<file path="src/rtl/rot_tile_buffer.sv">
// -----------------------------------------------------------------------------
// rot_tile_buffer
//
// Collects a TILE x TILE block of pixels arriving in raster order, then emits
// the same block in raster order after rotating it clockwise by 0/90/180/270
// degrees. Rotation is selected by MODE and DIR, which are captured on the
// first pixel of every tile.
//
// Build option:
//   ROT_TILE_PINGPONG_EN  defined   -> two banks: the next tile loads while the
//                                      current one drains.
//                         undefined -> one bank: input stalls from FULL until
//                                      the cycle after the LAST output transfer.
//
// Ports:
//   I_HCLK            clock, everything on its rising edge
//   I_HRESET          asynchronous active-high reset
//   I_RTB_CLEAR       synchronous soft clear (wins over a simultaneous transfer)
//   I_RTB_MODE[1:0]   rotation 0/90/180/270 degrees
//   I_RTB_DIR         0 = clockwise, 1 = counter-clockwise
//   I_RTB_IN_VALID / O_RTB_IN_READY / I_RTB_IN_DATA       raster input stream
//   O_RTB_OUT_VALID / I_RTB_OUT_READY / O_RTB_OUT_DATA /
//   O_RTB_OUT_LAST                                        rotated output stream
//   O_RTB_TILE_DONE   one-cycle pulse after each LAST transfer
//   O_RTB_TILE_CNT    number of drained tiles, wraps at 16 bits
//   O_RTB_DBG_STATE   {bank1 state, bank0 state}; 0=EMPTY 1=LOAD 2=FULL 3=DRAIN
//
// Handshake: a beat moves on a rising edge where VALID and READY are both high.
// VALID never looks at READY; once VALID is up, DATA/LAST stay put until the
// beat moves. IN_READY may look at OUT_READY (two-bank build only).
// -----------------------------------------------------------------------------
module rot_tile_buffer #(
    parameter int TILE  = 4,
    parameter int PIX_W = 8
) (
    input  logic             I_HCLK,
    input  logic             I_HRESET,
    input  logic             I_RTB_CLEAR,
    input  logic [1:0]       I_RTB_MODE,
    input  logic             I_RTB_DIR,
    input  logic             I_RTB_IN_VALID,
    output logic             O_RTB_IN_READY,
    input  logic [PIX_W-1:0] I_RTB_IN_DATA,
    output logic             O_RTB_OUT_VALID,
    input  logic             I_RTB_OUT_READY,
    output logic [PIX_W-1:0] O_RTB_OUT_DATA,
    output logic             O_RTB_OUT_LAST,
    output logic             O_RTB_TILE_DONE,
    output logic [15:0]      O_RTB_TILE_CNT,
    output logic [3:0]       O_RTB_DBG_STATE
);

    localparam int LG = $clog2(TILE);
`ifdef ROT_TILE_PINGPONG_EN
    localparam bit PP = 1'b1;
    localparam int AW = 2 * LG + 1;
`else
    localparam bit PP = 1'b0;
    localparam int AW = 2 * LG;
`endif

    typedef enum logic [1:0] {
        EMPTY = 2'd0,
        LOAD  = 2'd1,
        FULL  = 2'd2,
        DRAIN = 2'd3
    } bank_st_t;

    typedef logic [2*LG-1:0] pos_t;

    // Bank 1 only ever leaves EMPTY in the two-bank build.
    bank_st_t         st    [2];
    logic [1:0]       e_lat [2];   // latched effective clockwise quarter turns

    logic [PIX_W-1:0] mem [0:(1<<AW)-1];

    logic             wr_bank;
    logic [LG-1:0]    wr_r, wr_c;
    logic             rd_bank;     // bank of the tile currently being fetched/output
    logic [LG-1:0]    rd_r, rd_c;  // next output coordinate to fetch
    logic             rd_busy;     // fetches remain for the current tile

    logic             out_valid, out_last, tile_done;
    logic [PIX_W-1:0] out_data;
    logic [15:0]      tile_cnt;

    logic             last_fire, wr_free, in_fire, wr_end;
    logic             nxt_bank, adv, f_start, f_go, fb, f_end;
    logic [LG-1:0]    fr, fc, sr, sc;
    logic [1:0]       fe, e_in;
    pos_t             w_pos, f_pos;
    logic [AW-1:0]    waddr, raddr;

    assign last_fire = out_valid & I_RTB_OUT_READY & out_last;

    // In the two-bank build the writer may re-enter a draining bank on the
    // very edge its LAST pixel leaves: that pixel already sits in the output
    // register, so the storage is free. This keeps continuous input unstalled.
    assign wr_free = (st[wr_bank] == EMPTY) || (st[wr_bank] == LOAD) ||
                     (PP && (st[wr_bank] == DRAIN) && last_fire && (rd_bank == wr_bank));
    assign O_RTB_IN_READY = ~I_HRESET & wr_free;
    assign in_fire        = I_RTB_IN_VALID & O_RTB_IN_READY;
    assign wr_end         = (&wr_r) & (&wr_c);
    assign w_pos          = {wr_r, wr_c};

    // Counter-clockwise by k quarter turns equals clockwise by (4-k) mod 4.
    assign e_in = I_RTB_DIR ? 2'(2'd0 - I_RTB_MODE) : I_RTB_MODE;

    // The output register takes a new pixel whenever it is empty or its
    // current pixel moves this cycle; a new tile starts only once the previous
    // tile's fetches are done and the next bank in load order is FULL.
    assign nxt_bank = PP ? ~rd_bank : 1'b0;
    assign adv      = ~out_valid | I_RTB_OUT_READY;
    assign f_start  = adv & ~rd_busy & (st[nxt_bank] == FULL);
    assign f_go     = (adv & rd_busy) | f_start;
    assign fb       = rd_busy ? rd_bank : nxt_bank;
    assign fr       = rd_busy ? rd_r : '0;
    assign fc       = rd_busy ? rd_c : '0;
    assign fe       = e_lat[fb];
    assign f_end    = (&fr) & (&fc);
    assign f_pos    = {fr, fc};

    // Output (r,c) -> source pixel. With power-of-two tiles TILE-1-x is ~x.
    always_comb begin
        sr = fr;
        sc = fc;
        case (fe)
            2'd1:    begin sr = ~fc; sc = fr;  end
            2'd2:    begin sr = ~fr; sc = ~fc; end
            2'd3:    begin sr = fc;  sc = ~fr; end
            default: begin sr = fr;  sc = fc;  end
        endcase
    end

`ifdef ROT_TILE_PINGPONG_EN
    assign waddr = {wr_bank, wr_r, wr_c};
    assign raddr = {fb, sr, sc};
`else
    assign waddr = {wr_r, wr_c};
    assign raddr = {sr, sc};
`endif

    // Pixel storage: no reset, contents are don't-care until written.
    always_ff @(posedge I_HCLK) begin
        if (in_fire && !I_RTB_CLEAR) begin
            mem[waddr] <= I_RTB_IN_DATA;
        end
    end

    always_ff @(posedge I_HCLK or posedge I_HRESET) begin
        if (I_HRESET) begin
            for (int b = 0; b < 2; b++) begin
                st[b]    <= EMPTY;
                e_lat[b] <= 2'd0;
            end
            wr_bank   <= 1'b0;
            wr_r      <= '0;
            wr_c      <= '0;
            rd_bank   <= PP;
            rd_r      <= '0;
            rd_c      <= '0;
            rd_busy   <= 1'b0;
            out_valid <= 1'b0;
            out_last  <= 1'b0;
            out_data  <= '0;
            tile_done <= 1'b0;
            tile_cnt  <= 16'd0;
        end else if (I_RTB_CLEAR) begin
            for (int b = 0; b < 2; b++) begin
                st[b]    <= EMPTY;
                e_lat[b] <= 2'd0;
            end
            wr_bank   <= 1'b0;
            wr_r      <= '0;
            wr_c      <= '0;
            rd_bank   <= PP;
            rd_r      <= '0;
            rd_c      <= '0;
            rd_busy   <= 1'b0;
            out_valid <= 1'b0;
            out_last  <= 1'b0;
            out_data  <= '0;
            tile_done <= 1'b0;
            tile_cnt  <= 16'd0;
        end else begin
            tile_done <= last_fire;
            if (last_fire) begin
                tile_cnt     <= tile_cnt + 16'd1;
                st[rd_bank]  <= EMPTY;
            end

            if (f_go) begin
                out_data     <= mem[raddr];
                out_valid    <= 1'b1;
                out_last     <= f_end;
                rd_bank      <= fb;
                {rd_r, rd_c} <= f_pos + pos_t'(1);
                rd_busy      <= ~f_end;
                if (f_start) begin
                    st[fb] <= DRAIN;
                end
            end else if (adv) begin
                out_valid <= 1'b0;
                out_last  <= 1'b0;
            end

            // Placed after the drain updates so a write into a bank whose
            // LAST leaves on the same edge lands it in LOAD, not EMPTY.
            if (in_fire) begin
                {wr_r, wr_c} <= w_pos + pos_t'(1);
                if (wr_end) begin
                    st[wr_bank] <= FULL;
                    wr_bank     <= PP ? ~wr_bank : 1'b0;
                end else if (st[wr_bank] != LOAD) begin
                    st[wr_bank]    <= LOAD;
                    e_lat[wr_bank] <= e_in;
                end
            end
        end
    end

    assign O_RTB_OUT_VALID = out_valid;
    assign O_RTB_OUT_DATA  = out_data;
    assign O_RTB_OUT_LAST  = out_last;
    assign O_RTB_TILE_DONE = tile_done;
    assign O_RTB_TILE_CNT  = tile_cnt;
    assign O_RTB_DBG_STATE = {st[1], st[0]};

endmodule

</file>
<file path="config.mk">
export PLATFORM = ihp-sg13g2
export DESIGN_NAME = rot_tile_buffer
export DESIGN_NICKNAME = d
export VERILOG_FILES = /design/src/rtl/rot_tile_buffer.sv
export SDC_FILE = /design/constraint.sdc
export NUM_CORES = 1
export LEC_CHECK = 0
export BUFFER_PORTS_ARGS = -buffer_cell sg13g2_buf_2
export CAP_MARGIN = 20
export CELL_PAD_IN_SITES_DETAIL_PLACEMENT = 1
export CELL_PAD_IN_SITES_GLOBAL_PLACEMENT = 1
export CORE_MARGIN = 20
export CORE_UTILIZATION = 45
export CTS_CLUSTER_SIZE = 7
export DETAILED_ROUTE_END_ITERATION = 10
export GPL_TIMING_DRIVEN = 0
export PLACE_DENSITY_LB_ADDON = 0.1
export SLEW_MARGIN = 20
export SYNTH_ARGS = -nofsm -noshare
export SYNTH_HDL_FRONTEND = slang
export SYNTH_SLANG_ARGS = --single-unit
</file>
<file path="constraint.sdc">
create_clock -name I_HCLK -period 3.7 [get_ports I_HCLK]
set_input_delay 0.74 -clock I_HCLK [delete_from_list [all_inputs] [get_ports I_HCLK]]
set_output_delay 0.74 -clock I_HCLK [all_outputs]
set_load 0.005 [all_outputs]
</file>
==> reports/qor.csv, run 1 <==
metric,value,unit
hpwl,22.7,mm
start_kind,flop,
syn-instance-count,644,
yosysWarnings,1,
cts_made_buffers,49,
drc,0,
slew_violations,0,
clock_latency,0.37,ns
path_clk_slew,0.03,ns
antenna_found_initial,0,
wire_per_inst,34.2,um
fmax,452,MHz
post-route-cell-area,0.0181,mm2
p_leak,930,nW
final_nets,919,
root_buffer,buf_8,
cts_tree,done,
fin_skew,0.00723,ns
ys_types,33,
dpl_cell_area,0.0165,mm2
grt_pass1_vias,6070,
nWellTaps,0,
ff2ff_path_depth,12,
min_path_type,flop to flop,
postCtsResizedCells,0,
fp-row-count,47,
timing.critical_path.required,3.95,ns
cp_data_arrival_time,2.46,ns
overflow,0,
powerDensity,271,mW/mm2
rrSetupSlack,1.49,ns
die_h,222,um
cts.sinks,171,
ys_seq_elements,171,
wl_metal4,786,um
r2r-start,rd_bank,
grt_pass1_wl,46.8,mm
antenna_cells,0,
vias,5529,
final_common_cell,dfrbpq_1,
grtUsageTotal,8.63,%
fin_cells,912,
drive_above_1_share,13.3,%
cts_setup_buffers,0,
critPathKind,flop to flop,
drv_cap,0,
drv_fanout,1,
filler_cell_count,1925,
io_buffers,39,
worstHoldStart,O_RTB_DBG_STATE[2],
holdPathEnd,O_RTB_DBG_STATE[2],
via_per_inst,6.06,
ir_worst_vdd,0.00512,V
metal2_length,16.9,mm
seq_area_frac_synth,56.1,%
setup_viol,0,
failed_checks,max-fanout violations,
dp.cells,852,
slew_headroom,81.0,%
fin_crit_sh,59.8,%
die_x,222,um
cp_max_fo,8,
htreeDepth,5,
die_area,0.0494,mm2
holdWs,0.274,ns
netlist_area,0.0149,mm2
whs_path_depth,1,
wl_metal3,13.5,mm
setup_tns,0,ns
min_period,2.21,ns
drt-pass1-iter-count,4,
io_pins,48,
postRouteAntennaNets,0,
grt_max_degree,17,
final_cell_mix,"171 x dfrbpq_1, 139 x mux2_1, 128 x tiehi, 78 x buf_1, 61 x buf_2",
start_util,46.2,%
power,4.90,mW
clockBufferDepth,3,
crit_path_end_kind,flop,
place.gp.congestion,0.467,
cts_hold_buf,0,
rsz0062_at_grt,no,
routed_wl,31.2,mm
worst_pin_slew,0.477,ns
core,0.0323,mm2
hold_violations,0,
crit-reg2reg-capture,O_RTB_OUT_DATA[7],
drt_iter0_drc,254,
outcome,"finished, violations left",
synth_area_per_cell,23.2,um2
syn2layout_area_growth,21.0,%
## cell type report
cell class	instances	area [um2]	area share, %
flip-flops and latches	171	8380	46.3
multi-input cells	396	5890	32.6
clock buffers	49	1500	8.32
tie cells	128	929	5.14
repair buffers	81	659	3.64
plain buffers	67	610	3.37
clock inverters	11	59.9	0.331
inverters	9	49.0	0.271
## critical path, stage by stage (launching register included)
cell and delay, ns:
dfrbpq_1 0.21, buf_2 0.10, buf_1 0.15, inv_1 0.16
a21oi_1 0.09, a221oi_1 0.11, buf_1 0.15, buf_8 0.11
buf_1 0.35, mux4_1 0.36, mux2_1 0.13, a22oi_1 0.10
o21ai_1 0.06
## flip-flops by register name, summed over array words and instances (netlist names), 2 cells and up
name and cells:
e_lat 2, O_RTB_TILE_CNT 16, wr_c 2, O_RTB_DBG_STATE 4, wr_r 2, rd_r 2, mem 128, O_RTB_OUT_DATA 8
rd_c 2
## cells by family after synthesis
| kind of cell | count (synthesis) | share of synthesized area [%] |
|---|---|---|
| buf+inv | 76 | 4.41 |
| other cells | 1 | 0.0486 |
| simple gates | 150 | 8.81 |
| xor+xnor | 19 | 1.85 |
| mux | 171 | 25.0 |
| compound gates | 56 | 3.76 |
| flops | 171 | 56.1 |
## layer usage
| layer | global-route usage (%) | share of wire (%) |
|---|---|---|
| Metal2 | 21.9 | 54 |
| Metal5 | 0 | 0.12 |
| Metal3 | 13.3 | 43 |
| Metal4 | 0.261 | 2.5 |
## how the worst max path moves through the flow
| stage | start | endpoint | slack [ns] | cells past startpoint |
|---|---|---|---|---|
| after global routing | rd_bank | O_RTB_OUT_DATA[7] | 1.30 | 12 |
| after global placement | I_HRESET | O_RTB_OUT_DATA[5] | 1.56 | 2 |
| after CTS | rd_bank | O_RTB_OUT_DATA[7] | 1.46 | 12 |
| after detailed placement | I_HRESET | mem[7][5] | 1.36 | 9 |
| after floorplan | I_RTB_OUT_READY | O_RTB_TILE_CNT[15] | 1.81 | 9 |
| final | rd_bank | O_RTB_OUT_DATA[7] | 1.49 | 12 |
## Yosys cell counts (all sizes together)
| library cell | n | share of area, % |
|---|---|---|
| or2 | 2 | 0.12 |
| and4 | 3 | 0.30 |
| nand2b | 12 | 0.73 |
| and2 | 8 | 0.49 |
| or4 | 1 | 0.097 |
| nor4 | 2 | 0.22 |
| nor2b | 18 | 1.1 |
| a221oi | 2 | 0.19 |
| nand2 | 21 | 1.0 |
| and3 | 4 | 0.34 |
| nor3 | 10 | 0.61 |
| nand3b | 3 | 0.26 |
| a21o | 4 | 0.34 |
| mux2 | 139 | 17 |
| xor2 | 11 | 1.1 |
| nand3 | 12 | 0.73 |
| a22oi | 16 | 1.2 |
| dfrbpq | 171 | 56 |
| tiehi | 1 | 0.049 |
| buf | 67 | 4.1 |
| xnor2 | 8 | 0.78 |
| mux4 | 32 | 8.2 |
| o21ai | 15 | 0.91 |
| nand4 | 3 | 0.22 |
| a21oi | 19 | 1.2 |
| or3 | 3 | 0.26 |
| inv | 9 | 0.33 |
| nor2 | 48 | 2.3 |
## where the power goes
group	total [mW]	internal (mW)	switching, mW
clock	1.91	1.29	0.614
combinational	0.360	0.205	0.155
sequential	2.63	2.60	0.0266
total	4.90	4.10	0.795
## metrics by stage
| step | setup WS, ns | util [%] |
|---|---|---|
| finish | 1.49 | 55.9 |
| global route | 1.30 | 55.9 |
| CTS | 1.46 | 55.9 |
| detailed placement | 1.36 | 51.1 |
| global placement | 1.56 | 50.2 |
| floorplan | 1.81 | - |
No activity file was read; power rests on OpenSTA's default activity.
==> run 2: changes to the inputs <==
==> constraint.sdc (replaced) <==
create_clock -name I_HCLK -period 2.3 [get_ports I_HCLK]
set_input_delay 0.46 -clock I_HCLK [delete_from_list [all_inputs] [get_ports I_HCLK]]
set_output_delay 0.46 -clock I_HCLK [all_outputs]
set_load 0.005 [all_outputs]
==> run 2 against run 1 <==
Compared with the run above: the flow still finishes with violations (max-fanout violations); clock-buffer cell count stayed put; global-route usage unchanged; non-clock buffer count unchanged; worst setup slack got worse by 1.3 ns; sequential power is 61% higher; via count rose by 0.52%; sequential cell count stayed put; first-iteration DRC count rose by 1.6%; final cell count unchanged; wire length hardly changed; critical path type unchanged; critical endpoint unchanged; highest routed layer is now Metal4.
==> reports/qor.csv, run 2 (synthesis gave the netlist of run 1 again) <==
metric,value,unit,change
slew_violations,0,,unchanged
cp_cell_sequence,buf_4 -> buf_1 -> nand2b_1 -> nand3_1 -> a21oi_1 -> buf_2 -> buf_8 -> buf_1 -> mux4_1 -> mux2_1 -> a22oi_1 -> o21ai_1,,
place.gp.congestion,0.467,,unchanged
hpwl,22.7,mm,unchanged
nWellTaps,0,,unchanged
p_leak,929,nW,about the same
setup_viol,0,,unchanged
cp_data_arrival_time,2.35,ns,-0.11 ns
slew_headroom,80.9,%,about the same
crit_path_end_kind,flop,,
multi_input_area,0.00589,mm2,unchanged
antenna_found_initial,0,,unchanged
cts.sinks,171,,unchanged
hold_violations,0,,unchanged
drive_above_1_share,13.4,%,+0.11 points
crit_top_cell,buf_1,,
final_common_cell,dfrbpq_1,,
drc,0,,unchanged
drt_iter0_drc,258,,+1.6%
clock_latency,0.38,ns,about the same
wire_per_inst,34.2,um,about the same
final_cell_mix,"171 x dfrbpq_1, 139 x mux2_1, 128 x tiehi, 77 x buf_1, 62 x buf_2",,
path_clk_slew,0.03,ns,about the same
htreeDepth,5,,unchanged
fin_cells,912,,unchanged
via_per_inst,6.09,,+0.52%
cts_setup_buffers,0,,unchanged
regArea,0.00838,mm2,unchanged
die_area,0.0494,mm2,unchanged
syn2layout_area_growth,21.1,%,about the same
powerDensity,436,mW/mm2,+61%
drv_cap,0,,unchanged
start_kind,flop,,
die_h,222,um,unchanged
cts_made_buffers,49,,unchanged
drv_fanout,1,,unchanged
power,7.88,mW,+61%
filler_cell_count,1926,,+0.052%
io_pins,48,,unchanged
io_buffers,39,,unchanged
antenna_cells,0,,unchanged
fin_skew,0.0217,ns,+0.0145 ns
cts_tree,done,,
largest_reg_flops,128,,unchanged
start_util,46.2,%,unchanged
worst_pin_slew,0.479,ns,+0.00194 ns
place_ws,0.0647,ns,-1.29 ns
grt_max_degree,17,,unchanged
grt_pass1_vias,6070,,unchanged
timing.critical_path.required,2.54,ns,-1.41 ns
rrSetupSlack,0.19,ns,-1.30 ns
overflow,0,,unchanged
grtUsageTotal,8.63,%,unchanged
critPathTopFamily,buffers and inverters,,
rsz0062_at_grt,no,,
postRouteAntennaNets,0,,unchanged
setup_ws,0.189,ns,-1.30 ns
critPathKind,flop to flop,,
worst-path-buf-inv,5,,-1
dp.cells,852,,unchanged
min_period,2.11,ns,-0.102 ns
regMostFlops,mem,,
holdWs,0.274,ns,+0.00000200 ns
drt-pass1-iter-count,4,,unchanged
die_x,222,um,unchanged
critical-path-slowest-cell,buf_1,,
failed_checks,max-fanout violations,,
setup_tns,0,ns,unchanged
fmax,474,MHz,+4.8%
core,0.0323,mm2,unchanged
vias,5558,,+0.52%
routed_wl,31.2,mm,about the same
grt_pass1_wl,46.8,mm,unchanged
outcome,"finished, violations left",,
ir_worst_vdd,0.00829,V,+62%
min_path_type,flop to flop,,
clockBufferDepth,3,,unchanged
final_nets,919,,unchanged
fp-row-count,47,,unchanged
fin_crit_sh,91.8,%,+32 points
slowest_delay,0.38,ns,+0.02 ns
root_buffer,buf_8,,
cp_max_fo,8,,unchanged
-- run 2: final cells by class --
| type | instances | share of cell area [%] |
|---|---|---|
| Timing Repair Buffer | 81 | 3.65 |
| Inverter | 9 | 0.271 |
| Sequential cell | 171 | 46.3 |
| Tie cell | 128 | 5.14 |
| Clock inverter | 11 | 0.331 |
| Buffer | 67 | 3.37 |
| Multi-Input combinational cell | 396 | 32.6 |
| Clock buffer | 49 | 8.32 |
-- run 2: where the power goes --
group	total (mW)	internal [mW]	switching, mW
Sequential	4.23	4.19	0.0429
Clock	3.07	2.08	0.989
Combinational	0.580	0.329	0.250
-- run 2: routing by layer --
layer | global-route usage (%) | wire, um | up-vias
Metal1 | - | - | 2856
Metal2 | 21.9 | 17000 | 2613
Metal3 | 13.3 | 13500 | 89
Metal4 | 0.261 | 705 | 0
Metal5 | 0 | 0 | -
-- run 2: metrics by stage --
| stage | utilization, % | instance area [um2] |
|---|---|---|
| 2_1_floorplan | - | 15900 |
| 3_3_place_gp | 50.2 | 16200 |
| 3_5_place_dp | 51.1 | 16500 |
| 4_1_cts | 55.9 | 18100 |
| 5_1_grt | 56.0 | 18100 |
| 6_report | 56.0 | 18100 |
-- run 2: worst paths after layout --
path	start	to	cells past startpoint
max	e_lat[2]	O_RTB_OUT_DATA[7]	12
min	O_RTB_DBG_STATE[2]	O_RTB_DBG_STATE[2]	1
max reg2reg	e_lat[2]	O_RTB_OUT_DATA[7]	12
min reg2reg	O_RTB_DBG_STATE[2]	O_RTB_DBG_STATE[2]	1
max in group asynchronous	I_HRESET	e_lat[2]	5
min in group asynchronous	I_HRESET	O_RTB_OUT_DATA[2]	3
-- run 2: repair_timing --
action | in CTS | in global routing
endpoints found under the setup margin | 0 | 3
resized for setup | 0 | 1
hold buffers | 0 | 0
==> run 3: changes to the inputs <==
--- a/config.mk
+++ b/config.mk
@@ -15,6 +15,7 @@
 export DETAILED_ROUTE_END_ITERATION = 10
 export GPL_TIMING_DRIVEN = 0
 export PLACE_DENSITY_LB_ADDON = 0.1
+export RECOVER_POWER = 25
 export SLEW_MARGIN = 20
 export SYNTH_ARGS = -nofsm -noshare
 export SYNTH_HDL_FRONTEND = slang
==> run 3 against run 2 <==
Compared with the run above: the flow still finishes with violations (max-fanout violations); clock skew fell by 0.0013 ns; clock-buffer cell count did not move; global-route usage did not move; sequential power barely moved; final area fell by 0.16%; critical path depth did not move; non-clock buffer count did not move; critical endpoint unchanged; largest cell class unchanged.
==> reports/qor.csv, run 3 (synthesis gave the netlist of run 1 again) <==
metric,value,unit,change
start_util,46.2,%,unchanged
clock_latency,0.38,ns,about the same
cts.sinks,171,,unchanged
path_clk_slew,0.03,ns,about the same
root_buffer,buf_8,,
grt_use_metal2,21.9,%,unchanged
ir_worst_vdd,0.00830,V,about the same
min_period,2.12,ns,+0.00893 ns
p_comb_share,7.4,%,about the same
hold_violations,0,,unchanged
cp_data_arrival_time,2.36,ns,about the same
drv_fanout,1,,unchanged
via_per_inst,6.09,,-0.14%
timing.critical_path.required,2.54,ns,about the same
seqPwrFrac,53.7,%,about the same
final_nets,919,,unchanged
io_pins,48,,unchanged
fp-row-count,47,,unchanged
grt_use_metal4,0.261,%,unchanged
switchingPower,1.28,mW,about the same
syn2layout_area_growth,20.9,%,
grt_pass1_wl,46.8,mm,unchanged
worst_pin_slew,0.479,ns,-0.000758 ns
failed_checks,max-fanout violations,,
core,0.0323,mm2,unchanged
grt_pass1_vias,6070,,unchanged
critPathKind,flop to flop,,
drive_above_1_share,12.2,%,-1.2 points
grt.busiest_layer,Metal2,,
min_path_type,flop to flop,,
antenna_found_initial,0,,unchanged
cts_tree,done,,
use_metal3,13.3,%,unchanged
nWellTaps,0,,unchanged
clockBufferDepth,3,,unchanged
power,7.88,mW,about the same
routed_wl,31.2,mm,about the same
final_cell_mix,"171 x dfrbpq_1, 139 x mux2_1, 128 x tiehi, 87 x buf_1, 52 x buf_2",,
holdWs,0.271,ns,-0.00247 ns
grtUsageTotal,8.63,%,unchanged
antenna_cells,0,,unchanged
die_area,0.0494,mm2,unchanged
wire_per_inst,34.3,um,about the same
p_leak,930,nW,about the same
cp_max_fo,8,,unchanged
setup_tns,0,ns,unchanged
grt_max_degree,17,,unchanged
regMostFlops,mem,,
power.internal,6.60,mW,about the same
start_kind,flop,,
overflow,0,,unchanged
drt-pass1-iter-count,5,,+1
io_buffers,39,,unchanged
fmax,472,MHz,-0.42%
final_common_cell,dfrbpq_1,,
setup_viol,0,,unchanged
slew_violations,0,,unchanged
drt_iter0_drc,255,,-1.2%
cts_made_buffers,49,,unchanged
drc,0,,unchanged
crit_path_end_kind,flop,,
rsz0062_at_grt,no,,
place.gp.congestion,0.467,,unchanged
p_sw_share,16.3,%,about the same
htreeDepth,5,,unchanged
hpwl,22.7,mm,unchanged
cts_hold_buf,0,,unchanged
fin_skew,0.0204,ns,-0.00127 ns
slew_headroom,80.9,%,about the same
vias,5550,,-0.14%
largest_reg_flops,128,,unchanged
die_h,222,um,unchanged
fin_crit_sh,92.2,%,+0.39 points
clockPowerShare,38.9,%,about the same
postRouteAntennaNets,0,,unchanged
drv_cap,0,,unchanged
die_x,222,um,unchanged
powerDensity,436,mW/mm2,+0.14%
outcome,"finished, violations left",,
==> run 3: power groups by stage <==
stage | clock network, mW | logic (mW) | registers, mW
after floorplan | 0 | 0.442 | 4.25
after global placement | 0 | 0.539 | 4.26
after detailed placement | 0 | 0.578 | 4.27
after CTS | 3.09 | 0.582 | 4.23
after global routing | 3.23 | 0.624 | 4.24
final | 3.07 | 0.579 | 4.23
==> run 3: area by class of cell <==
cell class | instances | area, um2
fillers | 1930 | 14300
repair buffers | 81 | 644
plain buffers | 67 | 608
clock buffers | 49 | 1500
clock inverters | 11 | 59.9
inverters | 9 | 49.0
multi-input cells | 396 | 5880
flip-flops and latches | 171 | 8380
tie cells | 128 | 929
==> run 3: stage by stage <==
step                      setup WS [ns]  utilization (%)  cell area (um2)  std cells
after floorplan                   0.688                -            15900        771
after global placement            0.435             50.2            16200        810
after detailed placement         0.0647             51.1            16500        852
after CTS                        0.0614             55.9            18100        912
after global routing             0.0738             55.9            18100        912
final                             0.180             55.9            18100        912
==> run 3: path summary, 6_finish.rpt <==
kind / startpoint / end / slack (ns) / cells past startpoint
hold reg to reg: O_RTB_DBG_STATE[2] / O_RTB_DBG_STATE[2] / 0.27 / 1
setup / recovery: e_lat[2] / O_RTB_OUT_DATA[7] / 0.18 / 12
max in group asynchronous: I_HRESET / e_lat[2] / 1.21 / 5
setup reg to reg: e_lat[2] / O_RTB_OUT_DATA[7] / 0.18 / 12
hold / removal: O_RTB_DBG_STATE[2] / O_RTB_DBG_STATE[2] / 0.27 / 1
min in group asynchronous: I_HRESET / O_RTB_OUT_DATA[2] / 0.47 / 3
==> run 3: repair_timing <==
item | in CTS | in global routing
resized for setup | 0 | 1
setup endpoints to repair | 0 | 3
setup buffers | 0 | 0
==> run 3: metal layers <==
metal	wire length, um	vias to the layer above
Metal5	1	-
Metal1	-	2852
Metal3	13500	86
Metal4	825	2
Metal2	16900	2610
==> run 3: worst max-delay path, cell delays in order, from the launching register on <==
cell and delay, ns:
dfrbpq_1 0.18, buf_4 0.09, buf_1 0.17, nand2b_1 0.12, nand3_1 0.10, a21oi_1 0.09, buf_2 0.11, buf_8 0.09
buf_1 0.38, mux4_1 0.36, mux2_1 0.13, a22oi_1 0.10, o21ai_1 0.06
